[src/rtl/ddi_pkt_tx.sv]
`timescale 1ns/1ps
// DDI image-link transmitter: latches one pixel packet (header + 24-bit pixel), registers its
// 8-bit additive checksum, and sends the five bytes back-to-back on a UART 8N1 line.
module ddi_pkt_tx #(
  parameter int unsigned CLKS_PER_BIT = 868,
  parameter int unsigned STOP_BITS    = 1
) (
  input  logic        clk,
  input  logic        rst,
  input  logic        Strb,
  input  logic [7:0]  Header,
  input  logic [23:0] ImageData,
  output logic        busy,
  output logic        done,
  output logic [7:0]  CheckSum,
  output logic        tx
);

  localparam int unsigned CntW = (CLKS_PER_BIT > 1) ? $clog2(CLKS_PER_BIT) : 1;
  localparam logic [CntW-1:0] CntMax = CntW'(CLKS_PER_BIT - 1);
  localparam logic StopMax = 1'(STOP_BITS - 1);

  typedef enum logic [2:0] {StIdle, StStart, StData, StStop, StDone} state_e;

  state_e          state_q, state_d;
  logic [CntW-1:0] cnt_q, cnt_d;
  logic [2:0]      bit_q, bit_d;
  logic [2:0]      byte_q, byte_d;
  logic            stop_q, stop_d;
  logic [31:0]     shadow_q, shadow_d;
  logic [7:0]      csum_q, csum_d;
  logic            tx_q, tx_d;
  logic            busy_q, busy_d;
  logic            done_q, done_d;

  logic       accept;
  logic       bit_end;
  logic [2:0] bit_nxt;
  logic [7:0] sum;
  logic [7:0] cur_byte;

  assign accept  = Strb && !busy_q;
  assign bit_end = (cnt_q == CntMax);
  assign bit_nxt = bit_q + 3'd1;
  // Carries discarded: 8-bit result of an 8-bit sum.
  assign sum     = Header + ImageData[23:16] + ImageData[15:8] + ImageData[7:0];

  // Select the byte currently on the wire from the latched packet.
  always_comb begin
    cur_byte = csum_q;
    case (byte_q)
      3'd0:    cur_byte = shadow_q[31:24];
      3'd1:    cur_byte = shadow_q[23:16];
      3'd2:    cur_byte = shadow_q[15:8];
      3'd3:    cur_byte = shadow_q[7:0];
      default: cur_byte = csum_q;
    endcase
  end

  // Next-state logic; tx/busy/done are computed here so they leave the block registered.
  always_comb begin
    state_d  = state_q;
    cnt_d    = bit_end ? '0 : cnt_q + CntW'(1);
    bit_d    = bit_q;
    byte_d   = byte_q;
    stop_d   = stop_q;
    shadow_d = shadow_q;
    csum_d   = csum_q;
    tx_d     = tx_q;
    busy_d   = busy_q;
    done_d   = 1'b0;

    case (state_q)
      StIdle, StDone: begin
        state_d = StIdle;
        cnt_d   = '0;
        tx_d    = 1'b1;
        busy_d  = 1'b0;
        if (accept) begin
          shadow_d = {Header, ImageData};
          csum_d   = sum;
          state_d  = StStart;
          tx_d     = 1'b0;
          busy_d   = 1'b1;
          byte_d   = 3'd0;
          bit_d    = 3'd0;
          stop_d   = 1'b0;
        end
      end
      StStart: begin
        if (bit_end) begin
          state_d = StData;
          bit_d   = 3'd0;
          tx_d    = cur_byte[0];
        end
      end
      StData: begin
        if (bit_end) begin
          if (bit_q == 3'd7) begin
            state_d = StStop;
            stop_d  = 1'b0;
            tx_d    = 1'b1;
          end else begin
            bit_d = bit_nxt;
            tx_d  = cur_byte[bit_nxt];
          end
        end
      end
      StStop: begin
        if (bit_end) begin
          if (stop_q == StopMax) begin
            if (byte_q == 3'd4) begin
              state_d = StDone;
              done_d  = 1'b1;
              busy_d  = 1'b0;
              tx_d    = 1'b1;
            end else begin
              // Next byte starts immediately: no idle between bytes of a packet.
              byte_d  = byte_q + 3'd1;
              state_d = StStart;
              tx_d    = 1'b0;
            end
          end else begin
            stop_d = stop_q + 1'b1;
          end
        end
      end
      default: begin
        state_d = StIdle;
        cnt_d   = '0;
        tx_d    = 1'b1;
        busy_d  = 1'b0;
      end
    endcase
  end

  // State register with synchronous reset; reset wins over a simultaneous strobe.
  always_ff @(posedge clk) begin
    if (rst) begin
      state_q  <= StIdle;
      cnt_q    <= '0;
      bit_q    <= 3'd0;
      byte_q   <= 3'd0;
      stop_q   <= 1'b0;
      shadow_q <= 32'd0;
      csum_q   <= 8'd0;
      tx_q     <= 1'b1;
      busy_q   <= 1'b0;
      done_q   <= 1'b0;
    end else begin
      state_q  <= state_d;
      cnt_q    <= cnt_d;
      bit_q    <= bit_d;
      byte_q   <= byte_d;
      stop_q   <= stop_d;
      shadow_q <= shadow_d;
      csum_q   <= csum_d;
      tx_q     <= tx_d;
      busy_q   <= busy_d;
      done_q   <= done_d;
    end
  end

  assign busy     = busy_q;
  assign done     = done_q;
  assign CheckSum = csum_q;
  assign tx       = tx_q;

endmodule

[config.mk]
export PLATFORM = asap7
export DESIGN_NAME = ddi_pkt_tx
export DESIGN_NICKNAME = d
export VERILOG_FILES = /design/src/rtl/ddi_pkt_tx.sv
export SDC_FILE = /design/constraint.sdc
export NUM_CORES = 1
export LEC_CHECK = 0
export ABC_AREA = 1
export BUFFER_PORTS_ARGS = -buffer_cell BUFx2_ASAP7_75t_R
export CORE_UTILIZATION = 50
export CORNER = WC
export DETAILED_ROUTE_END_ITERATION = 16
export HOLD_SLACK_MARGIN = 8.0
export PLACE_DENSITY = 0.69
export SYNTH_ARGS = -nofsm -noshare
export SYNTH_HDL_FRONTEND = slang
export SYNTH_SLANG_ARGS = --single-unit
export TNS_END_PERCENT = 20
[constraint.sdc]
# times in ps, capacitances in fF
create_clock -name clk -period 1260 [get_ports clk]
set_input_delay 63 -clock clk [delete_from_list [all_inputs] [get_ports clk]]
set_output_delay 63 -clock clk [all_outputs]
set_load 2 [all_outputs]
==> impl_metrics.env, run 1 <==
export IMPL_final_nets=564
export IMPL_die_area_sq_um=160
export IMPL_drtIter0Drc=51
export IMPL_yosys_area_share_simple=0.233
export IMPL_min_path_cells=2
export IMPL_dr_wl_m3_microns=522
export IMPL_drv_slew=0
export IMPL_syn_avg_cell_area_sq_um=0.121
export IMPL_fin_worst_skew_ps=5.89
export IMPL_syn_cell_area_sq_um=56.9
export IMPL_synth_compound_area_frac=0.249
export IMPL_start_kind="flop"
export IMPL_reg2reg_to="bit_q[2]"
export IMPL_peakVddDrop_v=0.00141
export IMPL_layout_commonest_cell="INVx1"
export IMPL_synth_cells=472
export IMPL_row_count=39
export IMPL_synth_comb_area_leader="compound AO/OA/AOI/OAI gates"
export IMPL_grt_overflow_total=0
export IMPL_vias=3853
export IMPL_r2r_start="state_q[1]"
export IMPL_wl_microns=1060
export IMPL_clock_latency_ps=90
export IMPL_crit_path_frequent_cell="NOR2x2"
export IMPL_die_x_microns=12.7
export IMPL_period_needed_ps=591
export IMPL_ant_nets=0
export IMPL_numCtsBuffers=9
export IMPL_drc=0
export IMPL_wl_per_cell_microns=1.77
export IMPL_final_cell_mix="INVx1, DFFHQNx1, BUFx2"
export IMPL_postLayoutCellArea_sq_um=63.5
export IMPL_whs_endpoint="shadow_q[9]"
export IMPL_cp_slowest_stage_delay_ps=113
export IMPL_gp_congestion=0.534
export IMPL_grt_max_degree=54
export IMPL_grt_busiest_layer="M2"
export IMPL_setup_violations=0
export IMPL_clk_pin_slew_ps=31
export IMPL_slew_headroom=0.262
export IMPL_final_setup_worst_slack_ps=669
export IMPL_synth_xor_area_frac=0.0366
export IMPL_ys_top_cells_by_area="DFFHQNx1, OA21x2, INVx1"
export IMPL_synth_warnings=1
export IMPL_root_buffer="BUFx4"
export IMPL_via_per_inst=6.44
export IMPL_grt_usage=0.0824
export IMPL_synth_top_area_cell="DFFHQNx1"
export IMPL_yosys_register_bits=62
export IMPL_synthFlopType="DFFHQNx1"
export IMPL_post_route_period_util=0.469
export IMPL_placedCellCount=568
export IMPL_ff2ff_path_depth=10
export IMPL_cts_setup_buffers=0
export IMPL_fin_tns_setup_ps=0
export IMPL_worstSetupPathType="flop to flop"
export IMPL_m3_usage=0.168
export IMPL_clock_fmax_mhz=1690
export IMPL_timing_critical_path_cells="NAND2x2 > NOR2x2 > INVx5 > AND2x4 > NOR2x2 > INVx2 > NOR2x2 > INVx4 > OA21x2 > OA21x2"
export IMPL_async_flop_share=0
export IMPL_stdcell_count=598
export IMPL_path_delay_family="simple AND/OR/NAND/NOR gates"
export IMPL_synth_top_area_share=0.318
export IMPL_grtUsagem4=0.0226
export IMPL_cp_max_fo=53
export IMPL_power_density_nw_per_um2=3500
export IMPL_hold_start="ImageData[9]"
export IMPL_ios=46
export IMPL_seq_area_frac_synth=0.318
export IMPL_critPathBufInv=3
export IMPL_grt_setup_unrepaired="false"
export IMPL_crit_arrival_ps=660
export IMPL_start_util=0.508
export IMPL_hp_class="input port to flop"
export IMPL_cts_sinks=62
export IMPL_leakagePower_uw=0.714
export IMPL_placed_area_sq_um=60.3
export IMPL_die_h_microns=12.7
export IMPL_cts_tree="done"
export IMPL_wl_m4_microns=68
export IMPL_m2_length_microns=435
export IMPL_crit_path_end_kind="flop"
export IMPL_critical_path_required_ps=1329
export IMPL_area_growth_pct=11.6
export IMPL_status="finished clean"
export IMPL_diodes=0
export IMPL_grt_pass1_wl_microns=1730
export IMPL_gr_usage_m2=0.188
export IMPL_pre_cts_slack_ps=673
export IMPL_hold_viol=0
export IMPL_hpwl_microns=793
export IMPL_grt_pass1_vias=3675
export IMPL_fin_util=0.567
export IMPL_drv_cap=0
export IMPL_slowest_stage="DFFHQNx1"
export IMPL_htreeDepth=3
export IMPL_synth_fa_ha_area_frac=0.0502
export IMPL_synth_cell_type_count=35
export IMPL_syn_nets=521
export IMPL_r2r_slack_ps=669
export IMPL_core_area_sq_um=112
export IMPL_port_buffer_count=45
export IMPL_drive_gt1_frac=0.371
export IMPL_firstDrtPassIters=3
export IMPL_cts_buffer_depth=2
export IMPL_tightest_slew_ps=236
cell usage after synthesis (5+ instances only):
cell type / n
FAx1: 14
NOR2x2: 7
OA211x2: 10
AND2x2: 11
BUFx2: 23
INVx2: 5
DFFHQNx1: 62
NAND3x1: 5
AO21x1: 20
NOR2x1: 29
AOI21x1: 21
XOR2x2: 8
INVx1: 86
XNOR2x2: 5
NAND2x1: 42
NAND2x2: 5
OA21x2: 58
OAI21x1: 9
AND3x1: 18
worst max-delay path by stage:
stage                       from          end  slack, ps  depth (start not counted)
floorplan           ImageData[1]  CheckSum[7]        748                         11
global placement    ImageData[2]  CheckSum[7]        681                         11
detailed placement  ImageData[1]  CheckSum[7]        673                         12
CTS                   state_q[1]     bit_q[2]        679                         10
global route          state_q[1]     bit_q[2]        641                         10
finish                state_q[1]     bit_q[2]        669                         10
sequential cells by signal (all words and copies together) (netlist names):
signal / cells
shadow_q: 32
cnt_q: 10
CheckSum: 8
bit_q: 3
byte_q: 3
state_q: 3
busy: 1
done: 1
tx: 1
kinds of logic after synthesis:
logic type,Yosys count
AND/OR/NAND/NOR,132
AO/OA/AOI/OAI,131
buffers and inverters,120
flip-flops,62
adder cells (fa/ha/maj),14
XOR/XNOR,13
power by group:
group	switching [uW]	internal, uW	leakage, uW	total (uW)
Sequential	9.39	68.5	0.169	78.1
Combinational	54.7	46.1	0.504	101
Clock	16.7	26.3	0.0413	43.1
stage by stage:
step,power (uW),hold WS [ps]
2_1_floorplan,170,76.2
3_3_place_gp,180,81.1
3_5_place_dp,181,81.5
4_1_cts,222,8.23
5_1_grt,231,8.25
6_report,222,13.3
layer usage:
layer  share of wire  vias to the layer above
M4             0.064                       32
M1                 -                     1550
M3              0.49                      158
M6                 0                        0
M5             0.027                        0
M2              0.41                     2113
M7                 0                        -
worst register-to-register path, stage by stage, from the launching register on:
cell,delay (ps)
DFFHQNx1,113
NAND2x2,43
NOR2x2,83
INVx5,111
AND2x4,81
NOR2x2,18
INVx2,15
NOR2x2,20
INVx4,22
OA21x2,34
OA21x2,32
repair_timing:
action / in CTS / in global routing
hold buffers: 1 / 13
resized for setup: 0 / 0
hold endpoints to repair: 1 / 13
layout make-up:
class	count	area [sq um]
fill	607	48.5
multi-input combinational	290	32.4
sequential	62	18.1
timing repair buffer	59	4.30
inverter	93	4.26
tap	78	2.27
clock buffer	16	2.23
Note: power is estimated with default switching activity, not from simulation.
==> inputs of run 2 (changes only) <==
clock period = 595 ps   (was 1260 ps; I/O delays follow)
==> run 2 against run 1 <==
Hold slack lost 1.4 ps. Worst setup slack got worse by 560 ps. Power is 110% higher. Count of clock-buffer cells in the layout is 1 lower. Die area is the same. Final cell count up 6.7%. Largest power group unchanged. Sequential share of layout area is 1.2 points lower. Critical endpoint is now CheckSum[7]. Wire length grew 2.8%.
==> impl_metrics.env, run 2 (synthesis results as in run 1) <==
export IMPL_status="finished clean"
export IMPL_die_area_sq_um=160
export IMPL_wl_microns=1090
export IMPL_leakagePower_uw=0.747
export IMPL_slew_headroom=0.420
export IMPL_die_h_microns=12.7
export IMPL_final_cell_mix="BUFx2, INVx1, DFFHQNx1"
export IMPL_grt_max_degree=37
export IMPL_crit_arrival_ps=549
export IMPL_pre_cts_slack_ps=41.8
export IMPL_firstDrtPassIters=4
export IMPL_tightest_slew_ps=186
export IMPL_setup_violations=0
export IMPL_clock_fmax_mhz=2070
export IMPL_clock_latency_ps=90
export IMPL_slowest_stage="FAx1"
export IMPL_port_buffer_count=45
export IMPL_timing_critical_path_cells="BUFx2 > BUFx2 > FAx1 > FAx1 > INVx1 > FAx1 > AO21x1 > NAND2x1 > INVx1 > OAI21x1 > AOI21x1 > AOI21x1"
export IMPL_cts_setup_buffers=0
export IMPL_core_area_sq_um=112
export IMPL_fin_worst_skew_ps=5.39
export IMPL_crit_path_frequent_cell="FAx1"
export IMPL_gp_congestion=0.548
export IMPL_root_buffer="BUFx4"
export IMPL_drv_slew=0
export IMPL_via_per_inst=6.36
export IMPL_start_util=0.508
export IMPL_cts_sinks=62
export IMPL_wl_per_cell_microns=1.70
export IMPL_diodes=0
export IMPL_cts_buffer_depth=2
export IMPL_htreeDepth=3
export IMPL_drc=0
export IMPL_vias=4056
export IMPL_final_setup_worst_slack_ps=112
export IMPL_hpwl_microns=820
export IMPL_seqCellArea_sq_um=18.1
export IMPL_cts_resized=0
export IMPL_largest_reg_flops=32
export IMPL_final_nets=604
export IMPL_layout_commonest_cell="BUFx2"
export IMPL_hp_class="input port to flop"
export IMPL_die_x_microns=12.7
export IMPL_drive_gt1_frac=0.416
export IMPL_crit_path_end_kind="flop"
export IMPL_row_count=39
export IMPL_cts_tree="done"
export IMPL_clk_pin_slew_ps=31
export IMPL_power_density_nw_per_um2=7020
export IMPL_area_growth_pct=16.4
export IMPL_grt_setup_unrepaired="false"
export IMPL_cp_max_fo=3
export IMPL_cp_slowest_stage_delay_ps=127
export IMPL_grt_overflow_total=0
export IMPL_numCtsBuffers=9
export IMPL_start_kind="input port"
export IMPL_fin_tns_setup_ps=0
export IMPL_critical_path_required_ps=661
export IMPL_grt_pass1_vias=3987
export IMPL_peakVddDrop_v=0.00318
export IMPL_drtIter0Drc=60
export IMPL_fill_cells=600
export IMPL_grt_usage=0.0865
export IMPL_period_needed_ps=483
export IMPL_drv_cap=0
export IMPL_top_register="shadow_q"
export IMPL_ios=46
export IMPL_ant_nets=0
export IMPL_post_route_period_util=0.812
export IMPL_worstSetupPathType="input port to flop"
export IMPL_grt_pass1_wl_microns=1820
export IMPL_cts_hold_buffers=51
export IMPL_hold_viol=0
export IMPL_multi_input_area_sq_um=32.4
==> run 2: cell count changes in the layout (fill, tap and decap cells not counted), sizes merged <==
cell / delta
INV: +1
BUF: +39
==> run 2: power breakdown <==
part | total [uW] | switching (uW) | internal [uW]
clock network | 82.7 | 35.0 | 47.7
registers | 165 | 19.9 | 145
logic | 217 | 116 | 99.7
==> run 2: per-stage QoR <==
step	power (uW)	hold WS [ps]	utilization	area, sq um	instances
finish	465	11.8	0.591	66.2	638
floorplan	359	43.0	-	56.9	472
global placement	380	74.5	0.540	60.5	571
global route	482	9.61	0.591	66.2	638
detailed placement	382	75.2	0.540	60.5	571
CTS	466	11.1	0.591	66.2	638
==> run 2: final cells by class <==
type | count | share of cell area
tap | 78 | 0.0344
timing repair buffer | 99 | 0.109
clock buffer | 15 | 0.0293
inverter | 93 | 0.0643
sequential | 62 | 0.273
multi-input combinational | 290 | 0.489
clock inverter | 1 | 0.00110
==> run 2: final timing paths <==
path / endpoint / slack, ps / cells after the start / startpoint
setup / recovery: CheckSum[7] / 112 / 12 / ImageData[2]
hold / removal: shadow_q[18] / 12 / 4 / ImageData[18]
setup reg to reg: bit_q[2] / 118 / 10 / state_q[1]
hold reg to reg: shadow_q[22] / 81 / 1 / shadow_q[22]
==> run 2: layer usage <==
| metal | vias to the layer above | wire (microns) | track usage |
|---|---|---|---|
| M1 | 1630 | - | - |
| M2 | 2168 | 407 | 0.193 |
| M3 | 217 | 547 | 0.178 |
| M4 | 41 | 93 | 0.0245 |
| M5 | 0 | 37 | 0.0261 |
| M6 | 0 | 0 | 0 |
| M7 | - | 0 | 0 |
==> run 2: worst max-delay path: cells and delay by family <==
kind,cells,cell delay (ps)
buffers and inverters,4,120
and+or+nand+nor,1,27
AOI/OAI and AO/OA,4,110
adders and majority gates,3,261
==> inputs of run 3 (changes only) <==
clock period = 450 ps   (was 595 ps; I/O delays follow)
==> run 3 against run 2 <==
Wire length fell by 1.4%. Worst setup slack got worse by 97 ps. Critical endpoint unchanged. Critical path type unchanged. Clock skew rose by 0.84 ps. Largest power group unchanged. Power rose by 32%.
==> impl_metrics.env, run 3 (synthesis results as in run 1) <==
export IMPL_pre_cts_slack_ps=-84.9
export IMPL_worstSetupPathType="input port to flop"
export IMPL_top_register="shadow_q"
export IMPL_grt_pass1_vias=3987
export IMPL_diodes=0
export IMPL_placed_area_sq_um=62.8
export IMPL_m2_length_microns=412
export IMPL_cts_tree="done"
export IMPL_drtIter0Drc=104
export IMPL_cp_max_fo=3
export IMPL_crit_path_start="ImageData[4]"
export IMPL_leakagePower_uw=0.782
export IMPL_drc=0
export IMPL_power_frac_seq=0.353
export IMPL_wl_microns=1070
export IMPL_htreeDepth=3
export IMPL_swShare=0.373
export IMPL_start_util=0.508
export IMPL_clock_latency_ps=91
export IMPL_port_buffer_count=45
export IMPL_reg2reg_to="tx"
export IMPL_final_setup_worst_slack_ps=15.0
export IMPL_grt_overflow_total=0
export IMPL_r2r_start="byte_q[1]"
export IMPL_area_growth_pct=20.2
export IMPL_crit_arrival_ps=501
export IMPL_largest_reg_flops=32
export IMPL_drv_slew=0
export IMPL_crit_path_end_kind="flop"
export IMPL_grt_max_degree=53
export IMPL_die_h_microns=12.7
export IMPL_power_density_nw_per_um2=8990
export IMPL_postLayoutCellArea_sq_um=68.4
export IMPL_ff2ff_path_depth=9
export IMPL_wl_m4_microns=82
export IMPL_via_per_inst=6.13
export IMPL_power_uw=614
export IMPL_hp_class="input port to flop"
export IMPL_dr_wl_m3_microns=544
export IMPL_core_area_sq_um=112
export IMPL_final_cell_mix="BUFx2, INVx1, DFFHQNx1"
export IMPL_final_nets=635
export IMPL_fill_cells=575
export IMPL_setup_violations=0
export IMPL_hold_viol=0
export IMPL_wl_per_cell_microns=1.61
export IMPL_hold_ws_ps=16.3
export IMPL_row_count=39
export IMPL_die_x_microns=12.7
export IMPL_cp_endpoint="CheckSum[7]"
export IMPL_start_kind="input port"
export IMPL_ant_nets=0
export IMPL_hpwl_microns=810
export IMPL_firstDrtPassIters=3
export IMPL_slew_headroom=0.465
export IMPL_pwr_share_clk=0.152
export IMPL_cts_buffer_depth=2
export IMPL_status="finished clean"
export IMPL_peakVddDrop_v=0.00416
export IMPL_critical_path_required_ps=516
export IMPL_grt_usage=0.0850
export IMPL_fin_worst_skew_ps=6.23
export IMPL_die_area_sq_um=160
export IMPL_r2r_slack_ps=24
export IMPL_p_comb_frac=0.494
export IMPL_vias=4087
export IMPL_cts_sinks=62
export IMPL_period_needed_ps=435
export IMPL_root_buffer="BUFx4"
export IMPL_clk_pin_slew_ps=30
export IMPL_grt_pass1_wl_microns=1790
export IMPL_clock_fmax_mhz=2300
export IMPL_numCtsBuffers=9
export IMPL_post_route_period_util=0.967
export IMPL_tightest_slew_ps=171
export IMPL_power_internal_uw=384
export IMPL_drive_gt1_frac=0.452
export IMPL_drv_cap=0
export IMPL_ios=46
export IMPL_gp_congestion=0.554
export IMPL_layout_commonest_cell="BUFx2"
export IMPL_switchingPower_uw=229
[run 3: per-stage QoR]
stage          std cells  utilization  TNS, ps
3_3_place_gp         600        0.560     -285
2_1_floorplan        472            -    -34.9
5_1_grt              667        0.610    -6.25
3_5_place_dp         600        0.560     -331
6_report             667        0.610        0
4_1_cts              656        0.602        0
[run 3: metal layers]
| metal | global-route usage | part of all wire |
|---|---|---|
| M2 | 0.183 | 0.38 |
| M4 | 0.0236 | 0.077 |
| M6 | 0 | 0 |
| M5 | 0.0281 | 0.030 |
| M7 | 0 | 0 |
| M3 | 0.179 | 0.51 |
[run 3: what timing repair did]
action,in CTS,in global routing
setup endpoints to repair,0,1
gates resized for setup,0,5
setup buffers,0,4
endpoints found under the hold margin,33,9
hold buffers,42,9
[run 3: critical path, stage by stage]
cell,delay (ps)
BUFx2,29
FAx1,65
INVx1,32
FAx1,74
BUFx3,41
INVx2,13
NAND2x2,21
INVx1,15
AO21x1,33
AO21x1,41
NAND2x1,30
INVx1,20
OAI21x1,22
AOI21x1,20
AOI21x1,21
[run 3: how the worst min path moves through the flow]
stage               cells past startpoint          start      endpoint
global route                            3   ImageData[3]   shadow_q[3]
finish                                  3   ImageData[3]   shadow_q[3]
detailed placement                      2  ImageData[14]  shadow_q[14]
CTS                                     3   ImageData[1]   shadow_q[1]
floorplan                               2            rst  shadow_q[17]
global placement                        2  ImageData[14]  shadow_q[14]
[run 3: cell type report]
| type | count | area [sq um] | area share |
|---|---|---|---|
| Tap cell | 78 | 2.27 | 0.0333 |
| Sequential cell | 62 | 18.1 | 0.264 |
| Timing Repair Buffer | 130 | 9.67 | 0.141 |
| Clock inverter | 2 | 0.175 | 0.00256 |
| Inverter | 93 | 4.29 | 0.0627 |
| Clock buffer | 12 | 1.44 | 0.0211 |
| Multi-Input combinational cell | 290 | 32.4 | 0.475 |
[run 3: power by group through the flow]
stage	registers (uW)	logic (uW)	clock network (uW)
after global placement	222	291	0
after global routing	219	320	99.0
after CTS	217	301	94.1
final	217	304	93.5
after detailed placement	223	293	0
after floorplan	216	259	0
